==> src/rtl/sum_accumulator_if.sv <==
// TL_UL_8_32_8_32: TileLink-UL link with 8-bit source/sink IDs, 32-bit
// address and 32-bit data.
//
// Handshake: a beat moves on the A channel when a_valid && a_ready are both
// high at a rising clk edge. A beat moves on the D channel when
// d_valid && d_ready are both high at a rising clk edge. A sender that has
// raised valid holds the payload stable until the beat moves, and never
// waits for ready before raising valid.
//
// Modports:
//   requester - drives the A channel and d_ready
//   responder - drives the D channel and a_ready
interface TL_UL_8_32_8_32;
    // A channel: request
    logic        a_valid;
    logic        a_ready;
    logic [2:0]  a_opcode;
    logic [2:0]  a_param;
    logic [1:0]  a_size;
    logic [7:0]  a_source;
    logic [31:0] a_address;
    logic [3:0]  a_mask;
    logic [31:0] a_data;

    // D channel: response
    logic        d_valid;
    logic        d_ready;
    logic [2:0]  d_opcode;
    logic [2:0]  d_param;
    logic [1:0]  d_size;
    logic [7:0]  d_source;
    logic [7:0]  d_sink;
    logic [31:0] d_data;
    logic        d_error;

    modport requester (
        output a_valid, a_opcode, a_param, a_size, a_source, a_address, a_mask, a_data,
        input  a_ready,
        input  d_valid, d_opcode, d_param, d_size, d_source, d_sink, d_data, d_error,
        output d_ready
    );

    modport responder (
        input  a_valid, a_opcode, a_param, a_size, a_source, a_address, a_mask, a_data,
        output a_ready,
        output d_valid, d_opcode, d_param, d_size, d_source, d_sink, d_data, d_error,
        input  d_ready
    );
endinterface

==> src/rtl/sum_accumulator.sv <==
// sum_accumulator: saturating signed accumulator of the adder pipeline's sum,
// with a 16-bit saturating sample counter. Software control and status go
// through a TL-UL register responder.
//
// Ports:
//   clk        - clock, all state changes on its rising edge
//   rst_b      - asynchronous active-low reset
//   sum_valid  - sum carries a new sample this cycle
//   sum        - signed sample, SUM_WIDTH bits
//   regs       - TL-UL responder (register access)
//   dbg_state  - handshake FSM state (0 = IDLE, 1 = RESP)
//
// Register map (word addresses):
//   0x0 CTRL   RW   bit0 enable, bit1 clear (self-clearing, reads 0)
//   0x4 ACC    RO   accumulator, sign-extended to 32 bits
//   0x8 COUNT  RO   sample count in [15:0], saturates at 0xFFFF
//   0xC STATUS W1C  bit0 sat_hi, bit1 sat_lo (sticky)
module sum_accumulator #(
    parameter int SUM_WIDTH = 10,
    parameter int ACC_WIDTH = 24   // valid range 11..32
) (
    input  logic                 clk,
    input  logic                 rst_b,
    input  logic                 sum_valid,
    input  logic [SUM_WIDTH-1:0] sum,
    TL_UL_8_32_8_32.responder    regs,
    output logic                 dbg_state
);

    localparam logic [2:0] OP_PUT_FULL = 3'd0;
    localparam logic [2:0] OP_PUT_PART = 3'd1;
    localparam logic [2:0] OP_GET      = 3'd4;
    localparam logic [2:0] OP_ACK      = 3'd0;
    localparam logic [2:0] OP_ACK_DATA = 3'd1;

    typedef enum logic {S_IDLE = 1'b0, S_RESP = 1'b1} state_t;

    state_t state_q, state_d;

    logic [ACC_WIDTH-1:0] acc_q;
    logic [15:0]          count_q;
    logic [1:0]           status_q;
    logic                 enable_q;

    logic [2:0]  d_opcode_q;
    logic [1:0]  d_size_q;
    logic [7:0]  d_source_q;
    logic [31:0] d_data_q;
    logic        d_error_q;

    // ------------------------------------------------------------------
    // Handshake FSM
    // ------------------------------------------------------------------
    logic accept;

    always_comb begin
        state_d = state_q;
        accept  = 1'b0;
        case (state_q)
            S_IDLE: begin
                if (regs.a_valid) begin
                    accept  = 1'b1;
                    state_d = S_RESP;
                end
            end
            S_RESP: begin
                if (regs.d_ready) begin
                    state_d = S_IDLE;
                end
            end
            default: state_d = S_IDLE;
        endcase
    end

    always_ff @(posedge clk or negedge rst_b) begin
        if (!rst_b) begin
            state_q <= S_IDLE;
        end else begin
            state_q <= state_d;
        end
    end

    // a_ready/d_valid are pure decodes of the state flop, so no a_* input
    // reaches the D channel combinationally.
    assign regs.a_ready = (state_q == S_IDLE);
    assign regs.d_valid = (state_q == S_RESP);
    assign dbg_state    = (state_q == S_RESP);

    // ------------------------------------------------------------------
    // Request decode
    // ------------------------------------------------------------------
    logic        is_get;
    logic        is_put;
    logic        req_err;
    logic [1:0]  reg_idx;
    logic        ctrl_wr;
    logic        clear_req;
    logic [1:0]  status_w1c;
    logic [31:0] rd_data;
    logic [31:0] acc_ext;

    assign is_get  = (regs.a_opcode == OP_GET);
    assign is_put  = (regs.a_opcode == OP_PUT_FULL) || (regs.a_opcode == OP_PUT_PART);
    assign req_err = (regs.a_address[1:0] != 2'b00) ||
                     (regs.a_address >= 32'h10) ||
                     !(is_get || is_put);
    assign reg_idx = regs.a_address[3:2];

    // Only byte 0 of CTRL and STATUS holds anything; a cleared mask[0]
    // makes the write a no-op.
    assign ctrl_wr    = accept && is_put && !req_err && (reg_idx == 2'd0) && regs.a_mask[0];
    assign clear_req  = ctrl_wr && regs.a_data[1];
    assign status_w1c = (accept && is_put && !req_err && (reg_idx == 2'd3) && regs.a_mask[0])
                        ? regs.a_data[1:0] : 2'b00;

    // ACC_WIDTH <= 32 guarantees at least one copy of the sign bit here.
    assign acc_ext = {{(33 - ACC_WIDTH){acc_q[ACC_WIDTH-1]}}, acc_q[ACC_WIDTH-2:0]};

    always_comb begin
        rd_data = 32'd0;
        case (reg_idx)
            2'd0: rd_data = {31'd0, enable_q};
            2'd1: rd_data = acc_ext;
            2'd2: rd_data = {16'd0, count_q};
            2'd3: rd_data = {30'd0, status_q};
            default: rd_data = 32'd0;
        endcase
    end

    // ------------------------------------------------------------------
    // Response registers: captured at the acceptance edge, held in RESP
    // ------------------------------------------------------------------
    always_ff @(posedge clk or negedge rst_b) begin
        if (!rst_b) begin
            d_opcode_q <= 3'd0;
            d_size_q   <= 2'd0;
            d_source_q <= 8'd0;
            d_data_q   <= 32'd0;
            d_error_q  <= 1'b0;
        end else if (accept) begin
            d_opcode_q <= is_get ? OP_ACK_DATA : OP_ACK;
            d_size_q   <= regs.a_size;
            d_source_q <= regs.a_source;
            d_data_q   <= (is_get && !req_err) ? rd_data : 32'd0;
            d_error_q  <= req_err;
        end
    end

    assign regs.d_opcode = d_opcode_q;
    assign regs.d_param  = 3'd0;
    assign regs.d_size   = d_size_q;
    assign regs.d_source = d_source_q;
    assign regs.d_sink   = 8'd0;
    assign regs.d_data   = d_data_q;
    assign regs.d_error  = d_error_q;

    // ------------------------------------------------------------------
    // Saturating accumulator
    // ------------------------------------------------------------------
    // One guard bit above ACC_WIDTH: the two top bits disagree exactly when
    // the true sum is outside the representable range.
    logic [ACC_WIDTH:0]   sum_wide;
    logic [ACC_WIDTH:0]   acc_wide;
    logic [ACC_WIDTH-1:0] acc_next;
    logic [1:0]           sat_set;
    logic                 take;

    localparam logic [ACC_WIDTH-1:0] ACC_MAX = {1'b0, {(ACC_WIDTH-1){1'b1}}};
    localparam logic [ACC_WIDTH-1:0] ACC_MIN = {1'b1, {(ACC_WIDTH-1){1'b0}}};

    assign take     = sum_valid && enable_q;
    assign sum_wide = {{(ACC_WIDTH + 1 - SUM_WIDTH){sum[SUM_WIDTH-1]}}, sum};
    assign acc_wide = {acc_q[ACC_WIDTH-1], acc_q} + sum_wide;

    always_comb begin
        acc_next = acc_wide[ACC_WIDTH-1:0];
        sat_set  = 2'b00;
        if (acc_wide[ACC_WIDTH] != acc_wide[ACC_WIDTH-1]) begin
            if (acc_wide[ACC_WIDTH]) begin
                acc_next = ACC_MIN;
                sat_set  = 2'b10;
            end else begin
                acc_next = ACC_MAX;
                sat_set  = 2'b01;
            end
        end
    end

    // Clear beats a same-cycle sample; a new saturation beats a same-cycle
    // W1C of the same bit. enable is sampled from its flop, so a CTRL write
    // governs samples from the following cycle on.
    always_ff @(posedge clk or negedge rst_b) begin
        if (!rst_b) begin
            acc_q    <= '0;
            count_q  <= 16'd0;
            status_q <= 2'b00;
            enable_q <= 1'b0;
        end else begin
            if (ctrl_wr) begin
                enable_q <= regs.a_data[0];
            end
            if (clear_req) begin
                acc_q    <= '0;
                count_q  <= 16'd0;
                status_q <= 2'b00;
            end else if (take) begin
                acc_q    <= acc_next;
                count_q  <= (count_q == 16'hFFFF) ? count_q : count_q + 16'd1;
                status_q <= (status_q & ~status_w1c) | sat_set;
            end else begin
                status_q <= status_q & ~status_w1c;
            end
        end
    end

    logic unused_ok;
    assign unused_ok = ^{regs.a_param, regs.a_data[31:2], regs.a_mask[3:1]};

endmodule

==> src/flat_wrapper.sv <==
// flat-port wrapper written by rule: the top's interface ports become plain ports
module sum_accumulator_flat 
#(
    parameter int SUM_WIDTH = 10,
    parameter int ACC_WIDTH = 24                        
)
  (clk, rst_b, sum_valid, sum, dbg_state, regs_a_valid, regs_a_opcode, regs_a_param, regs_a_size, regs_a_source, regs_a_address, regs_a_mask, regs_a_data, regs_a_ready, regs_d_valid, regs_d_opcode, regs_d_param, regs_d_size, regs_d_source, regs_d_sink, regs_d_data, regs_d_error, regs_d_ready);
  TL_UL_8_32_8_32 regs_i ();
  input  logic clk;
  input  logic rst_b;
  input  logic sum_valid;
  input  logic [SUM_WIDTH-1:0] sum;
  output logic dbg_state;
  input wire logic [$bits(regs_i.a_valid)-1:0] regs_a_valid;
  input wire logic [$bits(regs_i.a_opcode)-1:0] regs_a_opcode;
  input wire logic [$bits(regs_i.a_param)-1:0] regs_a_param;
  input wire logic [$bits(regs_i.a_size)-1:0] regs_a_size;
  input wire logic [$bits(regs_i.a_source)-1:0] regs_a_source;
  input wire logic [$bits(regs_i.a_address)-1:0] regs_a_address;
  input wire logic [$bits(regs_i.a_mask)-1:0] regs_a_mask;
  input wire logic [$bits(regs_i.a_data)-1:0] regs_a_data;
  output wire logic [$bits(regs_i.a_ready)-1:0] regs_a_ready;
  output wire logic [$bits(regs_i.d_valid)-1:0] regs_d_valid;
  output wire logic [$bits(regs_i.d_opcode)-1:0] regs_d_opcode;
  output wire logic [$bits(regs_i.d_param)-1:0] regs_d_param;
  output wire logic [$bits(regs_i.d_size)-1:0] regs_d_size;
  output wire logic [$bits(regs_i.d_source)-1:0] regs_d_source;
  output wire logic [$bits(regs_i.d_sink)-1:0] regs_d_sink;
  output wire logic [$bits(regs_i.d_data)-1:0] regs_d_data;
  output wire logic [$bits(regs_i.d_error)-1:0] regs_d_error;
  input wire logic [$bits(regs_i.d_ready)-1:0] regs_d_ready;
  assign regs_i.a_valid = regs_a_valid;
  assign regs_i.a_opcode = regs_a_opcode;
  assign regs_i.a_param = regs_a_param;
  assign regs_i.a_size = regs_a_size;
  assign regs_i.a_source = regs_a_source;
  assign regs_i.a_address = regs_a_address;
  assign regs_i.a_mask = regs_a_mask;
  assign regs_i.a_data = regs_a_data;
  assign regs_a_ready = regs_i.a_ready;
  assign regs_d_valid = regs_i.d_valid;
  assign regs_d_opcode = regs_i.d_opcode;
  assign regs_d_param = regs_i.d_param;
  assign regs_d_size = regs_i.d_size;
  assign regs_d_source = regs_i.d_source;
  assign regs_d_sink = regs_i.d_sink;
  assign regs_d_data = regs_i.d_data;
  assign regs_d_error = regs_i.d_error;
  assign regs_i.d_ready = regs_d_ready;
  sum_accumulator #(.SUM_WIDTH(SUM_WIDTH), .ACC_WIDTH(ACC_WIDTH)) u_core (.clk(clk), .rst_b(rst_b), .sum_valid(sum_valid), .sum(sum), .regs(regs_i), .dbg_state(dbg_state));
endmodule
==> config.mk <==
export PLATFORM = asap7
export DESIGN_NAME = sum_accumulator_flat
export DESIGN_NICKNAME = d
export VERILOG_FILES = /design/src/rtl/sum_accumulator_if.sv /design/src/rtl/sum_accumulator.sv /design/src/flat_wrapper.sv
export SDC_FILE = /design/constraint.sdc
export NUM_CORES = 1
export LEC_CHECK = 0
export ABC_CLOCK_PERIOD_IN_PS = 710
export BUFFER_PORTS_ARGS = -buffer_cell BUFx4_ASAP7_75t_R
export CORE_AREA = 1.5 1.5 14.4 14.6
export CORNER = TC
export CTS_BUF_LIST = BUFx16f_ASAP7_75t_R
export CTS_CLUSTER_DIAMETER = 8
export CTS_CLUSTER_SIZE = 8
export DETAILED_ROUTE_END_ITERATION = 8
export DIE_AREA = 0 0 15.9 16.1
export GPL_TIMING_DRIVEN = 0
export PLACE_DENSITY = 0.76
export SLEW_MARGIN = 20
export SYNTH_ARGS = -nofsm -noshare
export SYNTH_HDL_FRONTEND = slang
export SYNTH_SLANG_ARGS = --single-unit
export TNS_END_PERCENT = 10
==> constraint.sdc <==
# times in ps, capacitances in fF
create_clock -name clk -period 710 [get_ports clk]
set_input_delay 177.5 -clock clk [delete_from_list [all_inputs] [get_ports clk]]
set_output_delay 177.5 -clock clk [all_outputs]
set_load 5 [all_outputs]
==> flow_metrics.env, run 1 <==
export IMPL_status="finished clean"
export IMPL_post_route_period_util_pct=96.3
export IMPL_fmax_ghz=1.46
export IMPL_grt_overflow=0
export IMPL_clockBufferDepth=2
export IMPL_layout_drive_gt1_share_pct=36.8
export IMPL_maxSlewHeadroom_pct=36.9
export IMPL_crit_chain="BUFx4, INVx1, OA211x2, OR4x1, AO32x1, OA211x2, AOI211x1, NAND2x1, OA31x2, AO21x1, FAx1, BUFx3, AND2x2, OAI21x1, BUFx3, OAI21x1, OA21x2"
export IMPL_die_h_um=16.1
export IMPL_io_pins=159
export IMPL_gp_congestion=0.563
export IMPL_intPower_uw=230
export IMPL_cp_end_kind="flop"
export IMPL_ctsHoldBuffers=0
export IMPL_period_minus_slack_ps=684
export IMPL_combPwrFrac_pct=23.7
export IMPL_cpLargestDelayFamily="compound AO/OA/AOI/OAI gates"
export IMPL_drv_slew=0
export IMPL_utilization_pct=62.1
export IMPL_drv_cap=0
export IMPL_netlist_instances=606
export IMPL_r2r_slack_ps=103
export IMPL_area_growth_pct=26.3
export IMPL_synth_flop_cell="DFFASRHQNx1"
export IMPL_swShare_pct=32.0
export IMPL_dp_hpwl_um=1500
export IMPL_worstHoldPathType="reg2reg"
export IMPL_syn_area_um2=81.9
export IMPL_setup_viol=0
export IMPL_cts_inserted_buffers=9
export IMPL_peakVddDrop_uv=1400
export IMPL_power_leakage_uw=0.0905
export IMPL_ys_seq_area_share_pct=37.0
export IMPL_crit_buf_inv=4
export IMPL_holdPathEnd="u_core.regs.d_data[2]$_DFFE_PN0P_"
export IMPL_vias=6495
export IMPL_rsz0062_at_grt="no"
export IMPL_wire_per_inst_um=2.08
export IMPL_cts_root_buffer="BUFx16f"
export IMPL_grt_pass1_vias=6128
export IMPL_port_buffers=107
export IMPL_die_x_um=15.9
export IMPL_wl_um=1910
export IMPL_ctsHtreeMaxLevel=3
export IMPL_timing_rr_start="u_core.acc_q[4]$_DFFE_PN0P_"
export IMPL_grt_pass1_wl_um=3020
export IMPL_switchingPower_uw=108
export IMPL_grt_start_max_net_pins=81
export IMPL_async_flop_share_pct=100
export IMPL_drt_first_pass_iters=4
export IMPL_power_frac_clock_pct=45.3
export IMPL_hold_viol=0
export IMPL_clkSinkCount=80
export IMPL_cts_tree="built"
export IMPL_crit_type="in2reg"
export IMPL_instances_no_fill=920
export IMPL_min_path_cells=1
export IMPL_synth_cell_types=42
export IMPL_power_density_nw_per_um2=3270
export IMPL_worst_slack_ps=26.4
export IMPL_vias_per_cell=7.06
export IMPL_nets=920
export IMPL_start_util_pct=49.2
export IMPL_slowest_delay_ps=62
export IMPL_die_area_um2=256
export IMPL_wl_m4_um=209
export IMPL_cp_startpoint="sum[2]"
export IMPL_path_max_fanout=10
export IMPL_drt_m2_wl_um=618
export IMPL_antenna_left=0
export IMPL_clk_pin_slew_worst_paths_ps=13
export IMPL_worstSetupStartpointType="primary input"
export IMPL_clock_latency_ps=49
export IMPL_critPathSlowestCell="FAx1"
export IMPL_arrival_ps=722
export IMPL_dp_cells=900
export IMPL_ys_warnings_count=1
export IMPL_drc=0
export IMPL_worst_slew_pin_slew_ps=202
export IMPL_fp_row_count=48
export IMPL_hold_slack_ps=56.4
export IMPL_diodes=0
export IMPL_reg2reg_to="u_core.acc_q[1]$_DFFE_PN0P_"
export IMPL_drt_iter0_markers=189
export IMPL_preCtsSetupSlack_ps=-53.7
export IMPL_fillers=856
export IMPL_r2r_cells=16
export IMPL_cp_data_required_time_ps=749
export IMPL_hp_start="u_core.regs.d_data[2]$_DFFE_PN0P_"
export IMPL_syn_area_per_cell_um2=0.135
export IMPL_seqPwrFrac_pct=31.0
export IMPL_fp_coreArea_um2=167
export IMPL_m3_length_um=981
export IMPL_finalClockSkew_ps=4.61
export IMPL_gr_usage_all_layers_pct=9.12
export IMPL_synth_seq_cells=80
[repair_timing]
item / 4_1_cts / 5_1_grt
pin swaps: 0 / 1
setup buffers: 0 / 4
gates resized for setup: 1 / 0
endpoints found under the setup margin: 1 / 13
[registers in the layout (all words and copies together), names as in the netlist]
signal,flops
u_core.count_q,16
u_core.regs.d_data,24
u_core.regs.d_size,2
u_core.regs.d_error,1
u_core.acc_q,24
u_core.dbg_state,1
u_core.status_q,2
u_core.regs.d_source,8
u_core.enable_q,1
u_core.regs.d_opcode,1
[cell usage in the layout (no fill, tap or decap), types with 5 or more instances in the layout]
cell / n
BUFx16f: 9
AND2x2: 22
INVx1: 82
AO22x1: 5
OR4x1: 15
OA22x2: 18
AND3x1: 21
BUFx4: 107
TIELOx1: 13
DFFASRHQNx1: 80
AND4x1: 7
AO21x1: 47
NAND2x1: 30
NOR2x1: 15
OR3x1: 14
XNOR2x2: 20
OA211x2: 12
OR2x2: 8
OR5x1: 12
BUFx3: 7
AOI21x1: 9
AOI22x1: 20
TIEHIx1: 80
OAI22x1: 24
AND5x1: 7
OA21x2: 14
XOR2x2: 6
OAI21x1: 28
BUFx2: 60
[power by group through the flow]
stage	registers, uW	clock network (uW)	logic, uW
3_5_place_dp	107	0	79.0
4_1_cts	105	154	79.2
5_1_grt	105	159	83.4
6_report	105	153	80.1
2_1_floorplan	107	0	52.5
3_3_place_gp	107	0	78.0
[synthesized netlist by cell type (8+ instances only)]
master       count  area (um2)
AND2x2          22        1.92
AND3x1          21        1.84
AO21x1          47        4.11
AOI21x1          9        1.05
AOI22x1         20        2.92
BUFx2           61        4.45
DFFASRHQNx1     80        30.3
INVx1           81        3.54
NAND2x1         30        2.62
NOR2x1          15        1.31
OA211x2         12        1.40
OA21x2          14        1.43
OA22x2          18        2.62
OAI21x1         28        3.27
OAI22x1         24        3.50
OR2x2            8       0.700
OR3x1           14        1.22
OR4x1           15        1.53
OR5x1           12        1.40
XNOR2x2         20        3.21
[how the worst max path moves through the flow]
stage / cells past startpoint / endpoint
2_1_floorplan: 15 / u_core.acc_q[1]$_DFFE_PN0P_
3_5_place_dp: 16 / u_core.acc_q[1]$_DFFE_PN0P_
3_3_place_gp: 16 / u_core.acc_q[1]$_DFFE_PN0P_
5_1_grt: 17 / u_core.acc_q[6]$_DFFE_PN0P_
4_1_cts: 16 / u_core.acc_q[6]$_DFFE_PN0P_
6_report: 17 / u_core.acc_q[1]$_DFFE_PN0P_
[layer usage]
layer | GRT usage (%) | vias up | share of wire, %
M1 | - | 2437 | -
M7 | 0 | - | 0
M6 | 0 | 0 | 0
M2 | 18.8 | 3532 | 32
M3 | 18.9 | 421 | 51
M4 | 3.29 | 103 | 11
M5 | 3.36 | 2 | 5.4
[through the flow]
step | area, um2 | TNS, ps | total power, uW
2_1_floorplan | 85.9 | 0 | 159
3_3_place_gp | 99.6 | -642 | 185
3_5_place_dp | 99.6 | -766 | 186
4_1_cts | 103 | 0 | 338
5_1_grt | 103 | 0 | 347
6_report | 103 | 0 | 338
[area by class of cell]
class / count / area, um2 / area share (%)
plain buffers: 64 / 4.78 / 4.62
clock buffers: 9 / 2.89 / 2.79
clock inverters: 7 / 0.583 / 0.564
inverters: 81 / 3.54 / 3.43
multi-input cells: 379 / 43.2 / 41.7
flip-flops and latches: 80 / 30.3 / 29.3
well taps: 96 / 2.80 / 2.71
tie cells: 93 / 4.07 / 3.93
repair buffers: 111 / 11.3 / 10.9
[cell families (layout without fill, tap and decap cells)]
group / count (synthesis) / in the layout / synth area share (%)
flip-flops: 80 / 80 / 37.0
adder cells (fa/ha/maj): 6 / 6 / 1.14
buffers and inverters: 145 / 272 / 10.1
other: 2 / 93 / 0.107
AND/OR/NAND/NOR: 156 / 156 / 18.1
XOR/XNOR: 26 / 26 / 5.09
AO/OA/AOI/OAI: 191 / 191 / 28.4
Power figures use the tool's default switching activity.
==> run 2, diff against run 1 <==
--- a/config.mk
+++ b/config.mk
@@ -7,15 +7,15 @@
 export LEC_CHECK = 0
 export ABC_CLOCK_PERIOD_IN_PS = 710
 export BUFFER_PORTS_ARGS = -buffer_cell BUFx4_ASAP7_75t_R
-export CORE_AREA = 1.5 1.5 14.4 14.6
+export CORE_AREA = 1.5 1.5 15.1 15.3
 export CORNER = TC
 export CTS_BUF_LIST = BUFx16f_ASAP7_75t_R
 export CTS_CLUSTER_DIAMETER = 8
 export CTS_CLUSTER_SIZE = 8
 export DETAILED_ROUTE_END_ITERATION = 8
-export DIE_AREA = 0 0 15.9 16.1
+export DIE_AREA = 0 0 16.6 16.8
 export GPL_TIMING_DRIVEN = 0
-export PLACE_DENSITY = 0.76
+export PLACE_DENSITY = 0.7
 export SLEW_MARGIN = 20
 export SYNTH_ARGS = -nofsm -noshare
 export SYNTH_HDL_FRONTEND = slang
==> run 2 against run 1 <==
Cell count unchanged; register-to-register slack worse by 10 ps; via count hardly changed; clock skew down 0.47 ps; sequential share of layout area grew 0.079 points; maximum frequency decreased by 1.6%; worst setup slack got worse by 11 ps; critical path type unchanged; worst hold slack worse by 1.7 ps; final area fell by 0.27%; largest cell class unchanged.
==> flow_metrics.env, run 2 (same netlist as run 1, synthesis figures left out) <==
export IMPL_crit_type="in2reg"
export IMPL_start_util_pct=44.8
export IMPL_antenna_left=0
export IMPL_status="finished clean"
export IMPL_layout_drive_gt1_share_pct=36.5
export IMPL_dp_hpwl_um=1520
export IMPL_reg2reg_to="u_core.acc_q[1]$_DFFE_PN0P_"
export IMPL_r2r_slack_ps=93
export IMPL_cts_inserted_buffers=9
export IMPL_r2r_cells=15
export IMPL_vias_per_cell=7.06
export IMPL_m3_length_um=967
export IMPL_worst_slew_pin_slew_ps=225
export IMPL_combPwrFrac_pct=23.8
export IMPL_drv_cap=0
export IMPL_area_growth_pct=26.0
export IMPL_cts_root_buffer="BUFx16f"
export IMPL_power_density_nw_per_um2=3230
export IMPL_gr_usage_all_layers_pct=8.31
export IMPL_power_frac_clock_pct=44.7
export IMPL_tns_ps=0
export IMPL_layout_commonest_cell="BUFx4"
export IMPL_crit_chain="BUFx4, INVx1, OA211x2, OR4x1, AO32x1, OA211x2, AOI211x1, NAND2x1, OA31x2, AO21x1, FAx1, AND2x2, OAI21x1, BUFx3, OAI21x1, OA21x2"
export IMPL_peakVddDrop_uv=1280
export IMPL_wl_m4_um=199
export IMPL_drc=0
export IMPL_maxSlewHeadroom_pct=29.7
export IMPL_critPathSlowestCell="FAx1"
export IMPL_post_route_period_util_pct=97.8
export IMPL_port_buffers=107
export IMPL_wl_um=1930
export IMPL_hp_start="u_core.acc_q[23]$_DFFE_PN0P_"
export IMPL_worstHoldPathType="reg2reg"
export IMPL_clock_latency_ps=48
export IMPL_nets=917
export IMPL_cp_end_kind="flop"
export IMPL_final_cell_mix="BUFx4, INVx1, DFFASRHQNx1, TIEHIx1, BUFx2"
export IMPL_vias=6494
export IMPL_die_h_um=16.8
export IMPL_clk_pin_slew_worst_paths_ps=11
export IMPL_swShare_pct=31.4
export IMPL_setup_viol=0
export IMPL_timing_rr_start="u_core.acc_q[4]$_DFFE_PN0P_"
export IMPL_wire_per_inst_um=2.09
export IMPL_power_leakage_uw=0.0899
export IMPL_worstSetupStartpointType="primary input"
export IMPL_grt_pass1_vias=6121
export IMPL_drt_m2_wl_um=676
export IMPL_die_area_um2=279
export IMPL_ctsHoldBuffers=0
export IMPL_drv_slew=0
export IMPL_fp_coreArea_um2=183
export IMPL_grt_start_max_net_pins=81
export IMPL_cp_data_required_time_ps=747
export IMPL_drt_iter0_markers=204
export IMPL_drt_first_pass_iters=4
export IMPL_grt_pass1_wl_um=3050
export IMPL_finalClockSkew_ps=4.14
export IMPL_gp_congestion=0.583
export IMPL_min_path_cells=1
export IMPL_arrival_ps=732
export IMPL_seqPwrFrac_pct=31.5
export IMPL_rsz0062_at_grt="no"
export IMPL_diodes=0
export IMPL_die_x_um=16.6
export IMPL_hold_viol=0
export IMPL_fp_row_count=50
export IMPL_cts_tree="built"
export IMPL_slowest_delay_ps=84
export IMPL_grt_overflow=0
export IMPL_intPower_uw=228
export IMPL_holdPathEnd="u_core.regs.d_data[30]$_DFFE_PN0P_"
export IMPL_ctsHtreeMaxLevel=3
export IMPL_fmax_ghz=1.44
export IMPL_switchingPower_uw=105
export IMPL_io_pins=159
export IMPL_fillers=963
export IMPL_period_minus_slack_ps=694
export IMPL_path_max_fanout=10
export IMPL_clkSinkCount=80
export IMPL_utilization_pct=56.4
export IMPL_power_uw=333
export IMPL_clockBufferDepth=2
## run 2: per-stage QoR
stage	area [um2]	cells	setup slack, ps	hold slack [ps]
after floorplan	85.9	697	31.3	55.0
after global placement	99.7	904	-53.7	56.7
after detailed placement	99.7	904	-62.3	57.2
after CTS	103	920	21.4	55.2
after global routing	103	920	1.08	57.4
final	103	920	15.6	54.8
## run 2: what timing repair did
action	CTS	global route
setup buffers	1	0
setup endpoints to repair	3	0
gates resized for setup	1	0
## run 2: critical path: cells and delay by family
family          cells  cell delay [ps]
fa+ha+maj           1               84
simple gates        3               97
compound gates      9              275
buf+inv             3               91
## run 2: area by class of cell
| class | count | area, um2 | share of cell area, % |
|---|---|---|---|
| repair buffers | 108 | 11.0 | 10.7 |
| clock inverters | 6 | 0.452 | 0.438 |
| multi-input cells | 379 | 43.2 | 41.9 |
| clock buffers | 9 | 2.89 | 2.80 |
| flip-flops and latches | 80 | 30.3 | 29.4 |
| inverters | 81 | 3.54 | 3.43 |
| plain buffers | 64 | 4.78 | 4.64 |
| well taps | 100 | 2.92 | 2.83 |
| tie cells | 93 | 4.07 | 3.94 |
## run 2: power groups by stage
stage	Sequential [uW]	Clock, uW	Combinational, uW
finish	105	149	79.3
global route	105	155	82.8
CTS	105	150	79.4
detailed placement	107	0	78.9
global placement	107	0	78.2
floorplan	107	0	52.5
## run 2: layer usage
layer | part of all wire [%] | up-vias | track usage, %
M5 | 4.4 | 0 | 2.81
M7 | 0 | - | 0
M2 | 35 | 3559 | 17.6
M6 | 0 | 0 | 0
M3 | 50 | 412 | 16.9
M4 | 10 | 93 | 3.10
M1 | - | 2430 | -
## run 2: worst max-delay path by stage
stage	startpoint	endpoint	slack, ps
after floorplan	sum[2]	u_core.acc_q[1]$_DFFE_PN0P_	31
after global placement	sum[2]	u_core.acc_q[1]$_DFFE_PN0P_	-54
after detailed placement	sum[2]	u_core.acc_q[1]$_DFFE_PN0P_	-62
after CTS	sum[2]	u_core.acc_q[1]$_DFFE_PN0P_	21
after global routing	sum[2]	u_core.acc_q[1]$_DFFE_PN0P_	1
final	sum[2]	u_core.acc_q[1]$_DFFE_PN0P_	16
==> run 3, diff against run 2 <==
--- a/config.mk
+++ b/config.mk
@@ -5,7 +5,7 @@
 export SDC_FILE = /design/constraint.sdc
 export NUM_CORES = 1
 export LEC_CHECK = 0
-export ABC_CLOCK_PERIOD_IN_PS = 710
+export ABC_CLOCK_PERIOD_IN_PS = 700
 export BUFFER_PORTS_ARGS = -buffer_cell BUFx4_ASAP7_75t_R
 export CORE_AREA = 1.5 1.5 15.1 15.3
 export CORNER = TC
==> constraint.sdc (replaced) <==
# times in ps, capacitances in fF
create_clock -name clk -period 700 [get_ports clk]
set_input_delay 175 -clock clk [delete_from_list [all_inputs] [get_ports clk]]
set_output_delay 175 -clock clk [all_outputs]
set_load 2 [all_outputs]
==> run 3 against run 2 <==
Via count decreased by 0.88%; clock power barely moved; final area barely moved; worst hold slack about the same; critical path depth stayed put; critical endpoint unchanged.
==> flow_metrics.env, run 3 (same netlist as run 1, synthesis figures left out) <==
export IMPL_clockBufferDepth=2
export IMPL_layout_commonest_cell="BUFx4"
export IMPL_dpl_cell_area_um2=99.7
export IMPL_fillers=962
export IMPL_port_buffers=107
export IMPL_gr_usage_all_layers_pct=8.31
export IMPL_nets=918
export IMPL_finalClockSkew_ps=4.18
export IMPL_dp_hpwl_um=1520
export IMPL_peakVddDrop_uv=1290
export IMPL_grt_start_max_net_pins=81
export IMPL_fin_area_um2=103
export IMPL_clk_pin_slew_worst_paths_ps=11
export IMPL_die_x_um=16.6
export IMPL_drt_first_pass_iters=4
export IMPL_wl_um=1930
export IMPL_start_util_pct=44.8
export IMPL_diodes=0
export IMPL_wire_per_inst_um=2.10
export IMPL_area_growth_pct=26.1
export IMPL_tns_ps=0
export IMPL_path_max_fanout=10
export IMPL_worst_slew_pin_slew_ps=216
export IMPL_power_density_nw_per_um2=3200
export IMPL_ctsHtreeMaxLevel=3
export IMPL_worstSetupStartpointType="primary input"
export IMPL_reg2reg_to="u_core.acc_q[1]$_DFFE_PN0P_"
export IMPL_crit_type="in2reg"
export IMPL_cts_tree="built"
export IMPL_r2r_cells=15
export IMPL_clkSinkCount=80
export IMPL_layout_drive_gt1_share_pct=36.5
export IMPL_vias=6437
export IMPL_fp_coreArea_um2=183
export IMPL_maxSlewHeadroom_pct=32.6
export IMPL_grt_pass1_wl_um=3050
export IMPL_die_h_um=16.8
export IMPL_post_route_period_util_pct=97.5
export IMPL_worstHoldPathType="reg2reg"
export IMPL_min_path_cells=1
export IMPL_timing_rr_start="u_core.acc_q[4]$_DFFE_PN0P_"
export IMPL_hp_start="u_core.acc_q[23]$_DFFE_PN0P_"
export IMPL_cp_end_kind="flop"
export IMPL_setup_viol=0
export IMPL_drv_cap=0
export IMPL_r2r_slack_ps=93
export IMPL_cts_root_buffer="BUFx16f"
export IMPL_fp_row_count=50
export IMPL_power_leakage_uw=0.0901
export IMPL_drv_slew=0
export IMPL_arrival_ps=720
export IMPL_final_cell_mix="BUFx4, INVx1, DFFASRHQNx1, TIEHIx1, BUFx2"
export IMPL_clock_latency_ps=48
export IMPL_grt_overflow=0
export IMPL_cp_data_required_time_ps=738
export IMPL_hold_viol=0
export IMPL_rsz0062_at_grt="no"
export IMPL_io_pins=159
export IMPL_period_minus_slack_ps=682
export IMPL_grt_pass1_vias=6121
export IMPL_drc=0
export IMPL_die_area_um2=279
export IMPL_drt_iter0_markers=202
export IMPL_antenna_left=0
export IMPL_holdPathEnd="u_core.regs.d_data[30]$_DFFE_PN0P_"
export IMPL_gp_congestion=0.583
export IMPL_fmax_ghz=1.47
export IMPL_ctsHoldBuffers=0
export IMPL_vias_per_cell=6.99
export IMPL_status="finished clean"
export IMPL_cts_inserted_buffers=9
run 3: how the worst max path moves through the flow:
stage | from | end | slack, ps | depth (start not counted)
finish | sum[2] | u_core.acc_q[1]$_DFFE_PN0P_ | 18 | 16
global route | sum[2] | u_core.acc_q[1]$_DFFE_PN0P_ | 3 | 16
floorplan | sum[2] | u_core.acc_q[1]$_DFFE_PN0P_ | 24 | 15
global placement | sum[2] | u_core.acc_q[1]$_DFFE_PN0P_ | -61 | 16
CTS | sum[2] | u_core.acc_q[1]$_DFFE_PN0P_ | 14 | 16
detailed placement | sum[2] | u_core.acc_q[1]$_DFFE_PN0P_ | -70 | 16
run 3: what timing repair did:
action | CTS | global route
pin swaps | 0 | 1
setup endpoints to repair | 16 | 11
setup buffers | 1 | 1
endpoints found under the hold margin | 0 | 0
resized for setup | 1 | 0
run 3: critical path, stage by stage:
cell      delay [ps]
BUFx4             23
INVx1             20
OA211x2           39
OR4x1             45
AO32x1            41
OA211x2           35
AOI211x1          32
NAND2x1           16
OA31x2            25
AO21x1            29
FAx1              73
AND2x2            36
OAI21x1           39
BUFx3             47
OAI21x1           17
OA21x2            20
run 3: metal layers:
metal / up-vias / global-route usage (%) / routed length, um
M1: 2432 / - / -
M2: 3511 / 17.6 / 676
M3: 401 / 16.9 / 966
M4: 93 / 3.10 / 202
M5: 0 / 2.81 / 84
M6: 0 / 0 / 0
M7: - / 0 / 0
run 3: stage by stage:
stage                     cells  hold WS [ps]  setup slack [ps]  power [uW]  util (%)
after floorplan             697          55.0              23.8         154         -
final                       921          54.7              17.8         330      56.4
after detailed placement    904          57.2             -69.8         181      54.5
after CTS                   920          55.2              13.9         332      56.4
after global placement      904          56.7             -61.2         180      54.5
after global routing        921          57.4              3.09         340      56.4
run 3: area by class of cell:
type | instances | area (um2) | area share, %
Buffer | 64 | 4.78 | 4.63
Tie cell | 93 | 4.07 | 3.94
Clock inverter | 6 | 0.452 | 0.438
Tap cell | 100 | 2.92 | 2.82
Timing Repair Buffer | 109 | 11.1 | 10.7
Sequential cell | 80 | 30.3 | 29.4
Multi-Input combinational cell | 379 | 43.2 | 41.8
Inverter | 81 | 3.54 | 3.43
Clock buffer | 9 | 2.89 | 2.80
run 3: power by group:
part / switching [uW] / internal [uW] / total (uW)
clock: 59.2 / 91.5 / 151
combinational: 37.7 / 35.3 / 73.1
sequential: 1.79 / 105 / 106
total: 98.7 / 231 / 330
